File: src/rtl/receiver_pkg.sv
// Shared switch definitions: flit bus sizing, index widths and the
// receiver handshake state encoding.
package receiver_pkg;

    // IDLE/ACK are one-hot so any corrupted encoding is detectable.
    typedef enum logic [1:0] {
        ST_IDLE = 2'b01,
        ST_ACK  = 2'b10
    } rx_state_t;

    // Flit bus: payload + destination address + one control bit.
    function automatic int bus_size(input int data_size, input int addr_size);
        return data_size + addr_size + 1;
    endfunction

    // Width of an index able to address n items (never narrower than 1 bit).
    function automatic int idx_width(input int n);
        return (n > 1) ? $clog2(n) : 1;
    endfunction

endpackage

File: src/rtl/rr_arbiter.sv
// Round-robin selector: picks the first requesting port after 'last',
// wrapping modulo N.
module rr_arbiter
    import receiver_pkg::*;
#(
    parameter  int N  = 5,
    localparam int IW = idx_width(N)
) (
    input  logic [N-1:0]  req,
    input  logic [IW-1:0] last,
    output logic [IW-1:0] grant,
    output logic          any
);

    int w_idx;

    // Scan from farthest to nearest so the nearest requester after 'last' wins.
    always_comb begin
        grant = last;
        any   = 1'b0;
        w_idx = 0;
        for (int k = N; k >= 1; k--) begin
            w_idx = (int'(last) + k) % N;
            if (req[IW'(w_idx)]) begin
                grant = IW'(w_idx);
                any   = 1'b1;
            end
        end
    end

endmodule

File: src/rtl/receiver.sv
// Switch input receiver: arbitrates among PORTS_NUM+1 four-phase senders,
// writes one flit per handshake into the local queue, counts flits and
// flags senders that fail to release their request in time.
module receiver
    import receiver_pkg::*;
#(
    parameter  int DATA_SIZE = 32,
    parameter  int ADDR_SIZE = 4,
    parameter  int PORTS_NUM = 4,
    parameter  int TIMEOUT   = 16,
    localparam int BUS_SIZE  = bus_size(DATA_SIZE, ADDR_SIZE)
) (
    input  logic                              clk,
    input  logic                              a_rst,
    input  logic [PORTS_NUM:0]                wr_ready_in,
    input  logic [BUS_SIZE*(PORTS_NUM+1)-1:0] data_i,
    input  logic                              mem_full,
    output logic [PORTS_NUM:0]                r_ready_out,
    output logic                              mem_wr,
    output logic [BUS_SIZE-1:0]               data_o,
    output logic [15:0]                       flit_cnt,
    output logic                              err_timeout
);

    localparam int NP     = PORTS_NUM + 1;
    localparam int IW     = idx_width(NP);
    localparam int WAIT_W = idx_width(TIMEOUT);

    rx_state_t            r_state, w_state_nxt;
    logic [IW-1:0]        r_port, w_port_nxt;
    logic [IW-1:0]        r_last, w_last_nxt;
    logic [WAIT_W-1:0]    r_wait, w_wait_nxt;
    logic [NP-1:0]        r_ack, w_ack_nxt;
    logic                 r_wr, w_wr_nxt;
    logic [BUS_SIZE-1:0]  r_data, w_data_nxt;
    logic [15:0]          r_cnt, w_cnt_nxt;
    logic                 r_err, w_err_nxt;

    logic [NP-1:0]        w_req;
    logic [IW-1:0]        w_grant;
    logic                 w_any;

    // Only a solid 1 is a request; floating or unknown inputs are ignored.
    for (genvar p = 0; p < NP; p++) begin : g_req
        assign w_req[p] = (wr_ready_in[p] === 1'b1);
    end

    rr_arbiter #(.N(NP)) u_arb (
        .req   (w_req),
        .last  (r_last),
        .grant (w_grant),
        .any   (w_any)
    );

    // Next-state and output logic of the handshake FSM.
    always_comb begin
        w_state_nxt = ST_IDLE;
        w_port_nxt  = r_port;
        w_last_nxt  = r_last;
        w_wait_nxt  = r_wait;
        w_ack_nxt   = r_ack;
        w_wr_nxt    = 1'b0;
        w_data_nxt  = r_data;
        w_cnt_nxt   = r_cnt;
        w_err_nxt   = r_err;
        case (r_state)
            ST_IDLE: begin
                w_ack_nxt  = '0;
                w_wait_nxt = '0;
                if (!mem_full && w_any) begin
                    w_state_nxt        = ST_ACK;
                    w_port_nxt         = w_grant;
                    w_ack_nxt[w_grant] = 1'b1;
                    w_wr_nxt           = 1'b1;
                    w_data_nxt         = data_i[int'(w_grant)*BUS_SIZE +: BUS_SIZE];
                    w_cnt_nxt          = r_cnt + 16'd1;
                end
            end
            ST_ACK: begin
                w_state_nxt = ST_ACK;
                if (!w_req[r_port] || (r_wait == WAIT_W'(TIMEOUT - 1))) begin
                    // Sender released (or ran out of time): drop ack, rotate priority.
                    w_state_nxt = ST_IDLE;
                    w_ack_nxt   = '0;
                    w_wait_nxt  = '0;
                    w_last_nxt  = r_port;
                    if (w_req[r_port]) begin
                        w_err_nxt = 1'b1;
                    end
                end else begin
                    w_wait_nxt = r_wait + WAIT_W'(1);
                end
            end
            default: begin
                w_state_nxt = ST_IDLE;
                w_ack_nxt   = '0;
                w_wait_nxt  = '0;
            end
        endcase
    end

    // State and output registers; reset abandons any handshake in flight.
    always_ff @(posedge clk or posedge a_rst) begin
        if (a_rst) begin
            r_state <= ST_IDLE;
            r_port  <= '0;
            r_last  <= IW'(PORTS_NUM);
            r_wait  <= '0;
            r_ack   <= '0;
            r_wr    <= 1'b0;
            r_data  <= '0;
            r_cnt   <= '0;
            r_err   <= 1'b0;
        end else begin
            r_state <= w_state_nxt;
            r_port  <= w_port_nxt;
            r_last  <= w_last_nxt;
            r_wait  <= w_wait_nxt;
            r_ack   <= w_ack_nxt;
            r_wr    <= w_wr_nxt;
            r_data  <= w_data_nxt;
            r_cnt   <= w_cnt_nxt;
            r_err   <= w_err_nxt;
        end
    end

    assign r_ready_out = r_ack;
    assign mem_wr      = r_wr;
    assign data_o      = r_data;
    assign flit_cnt    = r_cnt;
    assign err_timeout = r_err;

endmodule

File: config.mk
export PLATFORM = asap7
export DESIGN_NAME = receiver
export DESIGN_NICKNAME = d
export VERILOG_FILES = /design/src/rtl/receiver_pkg.sv /design/src/rtl/rr_arbiter.sv /design/src/rtl/receiver.sv
export SDC_FILE = /design/constraint.sdc
export NUM_CORES = 1
export LEC_CHECK = 0
export ABC_AREA = 1
export BUFFER_PORTS_ARGS = -buffer_cell BUFx3_ASAP7_75t_R
export CAP_MARGIN = 25
export CORE_MARGIN = 1
export CORE_UTILIZATION = 43
export CORNER = BC
export CTS_CLUSTER_DIAMETER = 40
export DETAILED_ROUTE_END_ITERATION = 8
export GPL_ROUTABILITY_DRIVEN = 0
export GPL_TIMING_DRIVEN = 1
export PLACE_DENSITY = 0.72
export SYNTH_ARGS = -nofsm -noshare
export SYNTH_HDL_FRONTEND = slang
export SYNTH_SLANG_ARGS = --single-unit
File: constraint.sdc
# times in ps, capacitances in fF
create_clock -name clk -period 300 [get_ports clk]
set_input_delay 45 -clock clk [delete_from_list [all_inputs] [get_ports clk]]
set_output_delay 45 -clock clk [all_outputs]
set_load 5 [all_outputs]
Word-level counts from Yosys, hierarchy flattened --
Index checks and enable logic that the tools add are counted.
Storage, ports and cells: register bits 72, input port bits 193, logic and storage cells 87
Cells by class: add/subtract/negate cells 7, multipliers 1, div/mod/pow operators 5, order comparisons 8, equal/unequal tests 9, shifts and indexed selects 1, mux-type cells 39, reductions and logical operators 8
Operators by type and width (number):
- 185-bit by 10-bit indexed part select with 37-bit output | 1
- 32-bit by 4-bit modulo with 32-bit output, second input constant | 5
- 3-bit by 5-bit < comparator with 1-bit output, second input constant | 5
- 1-bit two-way mux | 19
- 1-bit binary-select mux with 3-bit select | 6
- 16-bit by 1-bit adder with 16-bit output, second input constant | 1
- 3-bit two-way mux | 5
- 5-bit two-way mux | 2
- 5-bit case mux with 2 select lines | 1
- 3-bit by 6-bit multiplier with 9-bit output, second input constant | 1
- 3-bit by 2-bit adder with 4-bit output, second input constant | 2
- 3-bit by 3-bit adder with 4-bit output, second input constant | 2
- 3-bit by 4-bit < comparator with 1-bit output, second input constant | 2
- 4-bit two-way mux | 2
- 1-bit case equality test, second input constant | 5
- 3-bit by 1-bit adder with 4-bit output, second input constant | 1
- 4-bit by 1-bit adder with 4-bit output, second input constant | 1
- 4-bit == test, second input constant | 1
- 2-bit two-way mux | 2
- 2-bit case mux with 2 select lines | 1
- 2-bit AND reduction | 2
- 1-bit demux with 3-bit select | 1
- 3-bit by 1-bit greater-or-equal comparator with 1-bit output, second input constant | 1
- 3-bit AND reduction | 1
- 6 further kinds | 8

Logic depth before layout (Yosys ltp) --
Gate-level depths: netlist of the first run.
depth after elaboration 16, gate-level depth with buffers 20, mapped depth without buffers 17

Modules after synthesis --
Synthesis of the first run repeated with hierarchy kept, for this count alone.
Second synthesis, totals: cell total of the unflattened synthesis 709, area, all modules 89.128 µm²
Modules (own cells, without submodules):
- receiver | times used 1, cells an instance 582, area an instance 76.691 µm², seq. area each 27.294 µm²
- rr_arbiter | times used 1, cells an instance 127, area an instance 12.437 µm², seq. area each 0.000 µm²

Worst setup path after synthesis of the first run --
OpenSTA, ideal clock, no wires.
path kind register to register, from register r_last[1], to register r_data[17], in the netlist data_o[17], setup time 15.0 ps, arrival 319.3 ps, required time 285.0 ps, setup slack -34.3 ps, cell stages (with the launch flop) 19, path buffers 3, period minus slack after synthesis 334.3 ps, cells stage by stage DFFASRHQNx1 > BUFx4f > NAND2x1 > NOR2x1 > NOR2x1 > OAI21x1 > NOR2x1 > OAI21x1 > NAND2x1 > NOR2x1 > OAI21x1 > AOI21x1 > INVx1 > NAND2x1 > BUFx6f > BUFx6f > NOR2x1 > AOI21x1 > AOI21x1
On the way: cells in the longest elaborated chain, start to end 12, elaborated cells on any way between the ends 39
Ends and longest elaborated chain:
- start, declared | line receiver.sv:31 | logic [IW-1:0] r_last, w_last_nxt;
- start signal, assigned | line receiver.sv:107 | r_last <= IW'(PORTS_NUM);
- start signal, assigned | line receiver.sv:117 | r_last <= w_last_nxt;
- 3-bit by 3-bit adder with 4-bit output | line rr_arbiter.sv:23 | w_idx = (int'(last) + k) % N;
- 32-bit by 4-bit modulo with 32-bit output | line rr_arbiter.sv:23
- 1-bit binary-select mux with 3-bit select | line rr_arbiter.sv:24 | if (req[IW'(w_idx)]) begin
- 1-bit two-way mux (not written as such) (2 in a row) | line rr_arbiter.sv:24
- 3-bit two-way mux / 1-bit two-way mux (equally long branches) (5 in a row) | line rr_arbiter.sv:24
- 3-bit by 6-bit multiplier with 9-bit output / 1-bit logical AND (equally long branches) | line receiver.sv:75, receiver.sv:70
- 185-bit by 10-bit indexed part select with 37-bit output / 2-bit AND reduction (equally long branches)
- end signal, assigned | line receiver.sv:121 | r_data <= w_data_nxt;
- end, declared | line receiver.sv:35 | logic [BUS_SIZE-1:0] r_data, w_data_nxt;
Several ways; a longest one is shown, not always the timed one. The select of a mux whose other input is x is not followed. A chain may end at the register's enable or synchronous reset.

Worst setup path after layout of the first run --
from register r_last[0], to register r_data[17], in the netlist data_o[17]
The elaborated chain is that of the path after synthesis.

==> results of run 1 <==
area by class of cell:
cell class                 count  area (µm²)  area share (%)
clock buffer                  11        1.22           0.834
sequential                    72        27.3            18.6
timing repair buffer         381        36.9            25.1
tap                          112        3.27            2.22
tie                           72        3.15            2.14
multi-input combinational    644        66.3            45.2
inverter                     178        8.02            5.46
clock inverter                 5       0.656           0.447
final timing paths:
kind / end / slack, ps / cells after the start
worst max-delay path: data_o[17]$_DFFE_PP0P_ / -28 / 17
worst min-delay path: data_o[35]$_DFFE_PP0P_ / 7 / 2
worst max register to register: data_o[17]$_DFFE_PP0P_ / -28 / 17
worst min register to register: flit_cnt[7]$_DFFE_PP0P_ / 43 / 1
max in group asynchronous: r_state[0]$_DFF_PP1_ / 215 / 3
min in group clk: data_o[15]$_DFFE_PP0P_ / 19 / 5
per-stage QoR:
stage | instance area, µm² | util [%] | hold WS, ps
2_1_floorplan | 108 | - | 40.5
3_3_place_gp | 140 | 60.1 | 42.4
3_5_place_dp | 140 | 60.1 | 42.9
4_1_cts | 145 | 62.2 | 7.33
5_1_grt | 147 | 63.1 | 6.29
6_report | 147 | 63.1 | 7.22
logic make-up after synthesis:
group | share of synthesized area (%)
xor gates and xnor gates | 2.50
DFF | 26.6
other | 0.0426
buffers and inverters | 11.5
and+or+nand+nor | 42.6
AOI/OAI and AO/OA | 16.8
routing by layer:
metal | wire length (µm) | global-route usage (%) | vias to the layer above
M1 | - | - | 3559
M2 | 856 | 20.8 | 4345
M3 | 1170 | 19.8 | 549
M4 | 368 | 5.97 | 154
M5 | 187 | 4.44 | 0
M6 | 0 | 0 | 0
M7 | 0 | 0 | -
state kept, by name, indices dropped and copies added (netlist names):
signal,flops
r_state,2
flit_cnt,16
r_ready_out,5
r_port,3
mem_wr,1
r_wait,4
r_last,3
data_o,37
err_timeout,1
layout by cell type (no fill, tap or decap), types with 3 or more instances in the layout:
master,netlist,final
NAND3x1,5,4
OA21x2,7,7
INVx3,1,4
XOR2x2,14,14
NAND3x2,2,3
NOR2x2,3,28
NAND2x2,13,30
BUFx3,5,335
TIEHIx1,1,72
NAND2x1,91,74
NOR3x1,4,4
NOR2x1,256,231
INVx1,172,168
AO21x1,16,16
AND2x2,43,42
BUFx12f,1,8
OR2x2,37,37
AND3x1,18,16
INVx2,5,7
AO32x1,4,4
BUFx4,1,9
DFFASRHQNx1,72,72
OAI21x1,21,21
BUFx6f,6,36
AOI21x1,103,103
repair_timing:
item	in CTS	in global routing
pin swaps	6	4
hold buffers	0	0
setup buffers	7	7
setup endpoints to repair	48	60
cloned	2	2
resized for setup	37	23
==> out/metrics.csv, run 1 <==
metric,value,unit
period utilization,109,%
unrepaired setup endpoints after global routing,true,
CP Launch Point,r_last[0]$_DFFE_PP0P_,
max_cap viols,0,
drt total wl,2.58,mm
biggest area consumer among synthesized cells,DFFASRHQNx1,
Synth top area share,26.6,%
Clock Skews,3.32,ps
# setup viols final,57,
initial core utilization,44.1,%
nets,1551,
Placed Instances,1441,
"Req. time, crit path",344,ps
vias in the first global route,8525,
family with the most delay on the worst path,compound AO/OA/AOI/OAI gates,
first-pass GRT wire length,4.01,mm
Final Non-Filler Cells,1475,
CTS tree,done,
Initial DRC Count,83,
CTS sink cnt,72,
die area,304,µm²
Hold Path Class,in2async,
cells after synthesis,936,
CTS Buf Count,9,
Setup crit start kind,flip-flop,
post-route ant nets,0,
share of cells above drive strength 1,42.0,%
DRC,0,
routed length per instance,1.75,µm
# port buffers,252,
failing checks,negative setup slack,
count of TritonRoute iterations in the first routing pass,4,
vias,8607,
Longest Clk Path Bufs,2,
Max Clk Rate,3.05,GHz
Async SR Flop Fraction,100,%
worst r2r src,r_last[0]$_DFFE_PP0P_,
Skew-Pair Late Insertion Delay,48,ps
layout overhead on the synthesized area,43.1,%
most numerous cell in the Yosys netlist,NOR2x1,
critical-path cell list,BUFx6f > XOR2x2 > OAI21x1 > INVx2 > NAND2x1 > NAND2x1 > NAND2x1 > AOI21x1 > OAI21x1 > OAI21x1 > AOI21x1 > BUFx6f > NAND2x2 > BUFx12f > NOR2x1 > AOI21x1 > AOI21x1,
hpwl dp,2.17,mm
row count,56,
CTS clock-pin slew for the worst setup and hold paths,19,ps
DR vias/cell,5.84,
"Top cell by count, worst path",AOI21x1,
Mapped Area,103,µm²
synth cell count leaders,"NOR2x1 (256), INVx1 (172), AOI21x1 (103)",
Final Hold Viols,0,
final worst slack,-28.3,ps
largest cells by area after synthesis,"DFFASRHQNx1 (27%), NOR2x1 (22%), AOI21x1 (12%)",
Syn Area/Cell,0.110,µm²
number of synthesized register bits,72,
Final min period,328,ps
GRT Util Overall,10.3,%
Slew @ Worst Pin,81.5,ps
Clock Tree Root,BUFx4,
Overflow after GRT,0,
Layout fillers,1338,
synth warn,1,
crit end category,flip-flop,
diodes inserted,0,
setup TNS,-1206,ps
# IOs,253,
result of the run,"complete, but fails checks",
Critical path buffers and inverters,4,
final max-slew violation count,0,
WS Path Type,reg2reg,
slowest cell on the critical path,DFFASRHQNx1,
crit-path max FO,15,
Die Wd,17.4,µm
largest net degree at the start of global routing,34,
unique cell type count in the Yosys netlist,32,
sequential share of the synthesized area,26.6,%
H-tree Lvls,3,
critical path's largest stage delay,44,ps
die height,17.4,µm
Synth Flop Type,DFFASRHQNx1,
Core Region,233,µm²
Critical Path AT,372,ps
Slew HR,74.5,%
post-placement worst setup slack,-20.9,ps
Power of run 1 is left out: the tool's default activity adds up to more than one toggle a clock period on the data nets, which glitch-free logic cannot reach.
==> run 2, diff against run 1 <==
Settings changed: PLACE_DENSITY 0.72 to 0.84, SYNTH_HIERARCHICAL from default to 1, SYNTH_MINIMUM_KEEP_SIZE from default to 0.
==> run 2 against run 1 <==
  * The run still ends with negative setup slack unresolved
  * Register-to-register slack worse by 9 ps
  * Die area down 12%
  * Worst setup slack worse by 8.5 ps
  * Synthesized cell count down 24%
  * Clock skew down 0.14 ps
  * Routed wire length up 5.3%
  * Fmax down 2.5%
  * Worst hold slack worse by 2.3 ps
==> out/metrics.csv, run 2 <==
metric,value,unit
"commonest non-fill, non-tap cells in the layout","BUFx3 (334), NOR2x1 (101), OAI21x1 (89), INVx1 (87)",
die height,16.4,µm
hpwl dp,2.02,mm
Synth Flop Type,DFFASRHQNx1,
diodes inserted,0,
CTS sink cnt,72,
most numerous cell in the Yosys netlist,NOR2x1,
Layout fillers,953,
sequential share of the synthesized area,30.6,%
Clock Skews,3.19,ps
period utilization,112,%
synth cell count leaders,"NOR2x1 (110), INVx1 (97), OAI21x1 (89)",
Placed Instances,1189,
hold-fix buffer count after cts,0,
synth warn,33,
row count,53,
adder-cell area share of the yosys netlist,0,%
Max Clk Rate,2.97,GHz
Syn Area/Cell,0.126,µm²
DRC,0,
first-pass GRT wire length,4.11,mm
"Req. time, crit path",335,ps
CTS clock-pin slew for the worst setup and hold paths,19,ps
r2r endpoint,data_o[29]$_DFFE_PP0P_,
# IOs,253,
number of synthesized register bits,72,
DR vias/cell,6.71,
"reg-to-reg slack, setup",-37,ps
final max-slew violation count,0,
nets,1338,
Skew-Pair Late Insertion Delay,49,ps
Slew HR,70.8,%
Overflow after GRT,0,
drt total wl,2.72,mm
initial core utilization,43.4,%
GRT Util Overall,12.2,%
unique cell type count in the Yosys netlist,32,
post-synthesis simple-gate area fraction,21.2,%
worst-case reg-to-reg path depth,18,
die area,269,µm²
complex-gate fraction of the synthesized area,35.7,%
routed length per instance,2.17,µm
unrepaired setup endpoints after global routing,true,
WS Path Type,reg2reg,
cells after synthesis,709,
crit end category,flip-flop,
Clock Tree Root,BUFx4,
vias,8426,
vias in the first global route,8085,
share of cells above drive strength 1,48.7,%
result of the run,"complete, but fails checks",
crit-path max FO,8,
register area,27.3,µm²
Async SR Flop Fraction,100,%
final core utilization,66.0,%
# port buffers,252,
max_cap viols,0,
Setup crit start kind,flip-flop,
Slew @ Worst Pin,93.4,ps
Final Non-Filler Cells,1256,
Multi-input gate area,54.7,µm²
biggest area consumer among synthesized cells,DFFASRHQNx1,
Initial DRC Count,177,
"commonest non-fill, non-tap cell in the layout",BUFx3,
largest cells by area after synthesis,"DFFASRHQNx1 (31%), OAI21x1 (12%), NOR2x1 (11%)",
Core Region,206,µm²
Final min period,337,ps
CTS Buf Count,9,
max FFs per register,37,
largest net degree at the start of global routing,30,
post-placement worst setup slack,-30.5,ps
H-tree Lvls,3,
post-route ant nets,0,
failing checks,negative setup slack,
Hold Path Class,in2async,
count of TritonRoute iterations in the first routing pass,4,
final worst slack,-36.8,ps
# setup viols final,63,
main combinational cell family by area after synthesis,compound AO/OA/AOI/OAI gates,
layout overhead on the synthesized area,52.3,%
Critical Path AT,372,ps
worst r2r src,r_last[2]$_DFFE_PP1P_,
Mapped Area,89.1,µm²
Longest Clk Path Bufs,2,
setup TNS,-1826,ps
xor and xnor fraction of the mapped netlist area,3.06,%
CTS tree,done,
Final Hold Viols,0,
Die Wd,16.4,µm
Synth top area share,30.6,%
run 2: cell types whose count changed in the layout (fill, tap and decap cells not counted), sizes merged, moves of 36 or more:
cell	previous run	this run
OA21	7	43
INV	182	107
NAND2	104	36
AOI21	103	38
NOR2	259	114
OR2	37	1
OAI21	21	89
run 2: metrics by stage:
step	hold WS, ps	cell area [µm²]
floorplan	35.8	94.8
global placement	37.2	124
detailed placement	37.8	124
CTS	5.76	133
global route	4.04	136
finish	4.91	136
run 2: kinds of logic after synthesis:
kind of cell | Yosys count
buffers and inverters | 149
and+or+nand+nor | 198
other | 1
AOI/OAI and AO/OA | 272
xor gates and xnor gates | 17
DFF | 72
run 2: how the worst max path moves through the flow:
stage                          startpoint  cells past startpoint                     end
CTS                 r_last[2]$_DFFE_PP1P_                     18  data_o[26]$_DFFE_PP0P_
global route        r_last[2]$_DFFE_PP1P_                     18  data_o[31]$_DFFE_PP0P_
floorplan           r_last[0]$_DFFE_PP0P_                     18  data_o[13]$_DFFE_PP0P_
finish              r_last[2]$_DFFE_PP1P_                     18  data_o[29]$_DFFE_PP0P_
global placement    r_last[0]$_DFFE_PP0P_                     15  data_o[35]$_DFFE_PP0P_
detailed placement  r_last[0]$_DFFE_PP0P_                     16   data_o[2]$_DFFE_PP0P_
run 2: timing repair:
item	in CTS	in global routing
gates cloned	10	7
setup endpoints to repair	63	64
endpoints found under the hold margin	0	0
setup buffers	27	9
gates resized for setup	70	35
pin swaps	28	23
run 2: metal layers:
metal | wire length [µm] | global-route usage, % | vias to the layer above
M7 | 0 | 0 | -
M6 | 0 | 0 | 0
M5 | 131 | 3.97 | 2
M4 | 440 | 7.83 | 145
M3 | 1350 | 24.5 | 659
M2 | 799 | 23.6 | 4467
M1 | - | - | 3153
run 2: final cells by class:
| cell class | instances | share of cell area (%) |
|---|---|---|
| clock buffers | 13 | 1.28 |
| clock inverters | 3 | 0.183 |
| inverters | 104 | 3.64 |
| multi-input cells | 487 | 40.3 |
| flip-flops and latches | 72 | 20.1 |
| well taps | 106 | 2.28 |
| tie cells | 72 | 2.32 |
| repair buffers | 399 | 29.9 |
run 2: critical path, cell delays in order, from the launching register on:
cell and delay, ps:
DFFASRHQNx1 44, INVx2 14, BUFx6f 18, NOR2x2 12
BUFx6f 15, NOR2x2 9, NAND2x1 11, AOI21x1 10
OAI21x1 12, OAI21x1 19, AOI21x1 17, OAI21x1 12
AOI21x1 19, INVx1 13, OR3x1 26, INVx3 16
BUFx6f 19, AO21x1 14, OA22x2 16
Power of run 2 is left out for the same reason.
==> run 3, diff against run 2 <==
Settings changed: SKIP_CTS_REPAIR_TIMING from default to 1.
==> run 3 against run 2 <==
  * The run still ends with negative setup slack unresolved
  * Critical path depth unchanged
  * Non-clock buffer count fell by 30
  * Sequential share of layout area is 0.97 points higher
  * Core utilization shrank 3.0 points
==> out/metrics.csv, run 3 (synthesized netlist as in run 2, its figures left out) <==
metric,value,unit
final instance area,129,µm²
share of cells above drive strength 1,46.7,%
die area,269,µm²
# setup viols final,64,
Final min period,338,ps
# IOs,253,
initial core utilization,43.4,%
Layout fillers,1023,
"reg-to-reg slack, setup",-38,ps
CTS clock-pin slew for the worst setup and hold paths,19,ps
GRT Util Overall,11.3,%
max_cap viols,0,
Slew @ Worst Pin,89.6,ps
"commonest non-fill, non-tap cells in the layout","BUFx3 (329), NOR2x1 (104), OAI21x1 (89), INVx1 (87)",
"Req. time, crit path",335,ps
largest net degree at the start of global routing,32,
drt total wl,2.49,mm
WS Path Type,reg2reg,
WHS,6.18,ps
Die Wd,16.4,µm
max FFs per register,37,
slowest cell on the critical path,DFFASRHQNx1,
Setup crit start kind,flip-flop,
crit end category,flip-flop,
Critical path buffers and inverters,6,
worst-case reg-to-reg path depth,18,
failing checks,negative setup slack,
M4 WL,396,µm
Clock Skews,3.20,ps
Max Clk Rate,2.96,GHz
family with the most delay on the worst path,compound AO/OA/AOI/OAI gates,
Overflow after GRT,0,
CTS Buf Count,9,
Routed M2 length,779,µm
final worst slack,-38.2,ps
unrepaired setup endpoints after global routing,true,
# port buffers,252,
M3 wire len,1.18,mm
Slew HR,72.0,%
DR vias/cell,6.54,
post-route ant nets,0,
critical-path cell list,INVx2 > BUFx6f > NOR2x2 > BUFx6f > NOR2x2 > NAND2x1 > AOI21x1 > OAI21x1 > OAI21x1 > AOI21x1 > OAI21x1 > AOI21x1 > INVx1 > OR3x1 > INVx2 > BUFx6f > AO21x1 > OA22x2,
crit-path max FO,10,
routed length per instance,2.03,µm
Clock Tree Root,BUFx4,
layout overhead on the synthesized area,45.3,%
hpwl dp,2.02,mm
DRC,0,
Skew-Pair Late Insertion Delay,48,ps
Initial DRC Count,179,
worst r2r src,r_last[2]$_DFFE_PP1P_,
vias,8020,
nets,1309,
result of the run,"complete, but fails checks",
critical path's largest stage delay,44,ps
Longest Clk Path Bufs,2,
Hold Path Class,in2async,
Core Region,206,µm²
CTS sink cnt,72,
Final Hold Viols,0,
r2r endpoint,data_o[35]$_DFFE_PP0P_,
row count,53,
final max-slew violation count,0,
diodes inserted,0,
first-pass GRT wire length,3.83,mm
Critical Path AT,373,ps
Placement Cell Area,124,µm²
period utilization,113,%
CTS tree,done,
"commonest non-fill, non-tap cell in the layout",BUFx3,
die height,16.4,µm
vias in the first global route,7748,
H-tree Lvls,3,
count of TritonRoute iterations in the first routing pass,4,
run 3: cell types whose count changed in the layout (fill, tap and decap cells not counted), sizes merged:
cell / before / now
INV: 107 / 108
BUF: 412 / 382
run 3: worst max-delay path by stage:
stage	start	endpoint	slack, ps	cells after the start
after global routing	r_last[2]$_DFFE_PP1P_	data_o[29]$_DFFE_PP0P_	-49	18
after global placement	r_last[0]$_DFFE_PP0P_	data_o[35]$_DFFE_PP0P_	-28	15
after floorplan	r_last[0]$_DFFE_PP0P_	data_o[13]$_DFFE_PP0P_	-35	18
after detailed placement	r_last[0]$_DFFE_PP0P_	data_o[2]$_DFFE_PP0P_	-31	16
after CTS	r_last[2]$_DFFE_PP1P_	data_o[2]$_DFFE_PP0P_	-34	18
final	r_last[2]$_DFFE_PP1P_	data_o[35]$_DFFE_PP0P_	-38	18
run 3: cell type report:
type	instances	area (µm²)	share of cell area, %
inverter	104	4.86	3.75
sequential	72	27.3	21.1
multi-input combinational	487	54.0	41.7
clock inverter	3	0.248	0.191
timing repair buffer	369	35.0	27.0
clock buffer	13	1.74	1.34
tap	106	3.09	2.39
tie	72	3.15	2.43
timing repair inverter	1	0.0583	0.0450
run 3: metrics by stage:
step / util (%) / setup slack [ps] / instances / setup TNS, ps
2_1_floorplan: - / -35.0 / 780 / -1243
3_3_place_gp: 60.4 / -27.6 / 1189 / -1256
3_5_place_dp: 60.4 / -30.5 / 1189 / -1378
4_1_cts: 61.4 / -33.6 / 1205 / -1619
5_1_grt: 63.0 / -48.9 / 1227 / -2327
6_report: 63.0 / -38.2 / 1227 / -1705
run 3: layer usage:
metal | track usage, % | up-vias
M2 | 22.3 | 4203
M3 | 21.8 | 574
M5 | 4.06 | 2
M7 | 0 | -
M4 | 7.52 | 146
M1 | - | 3095
M6 | 0 | 0
Power of run 3 is left out for the same reason.
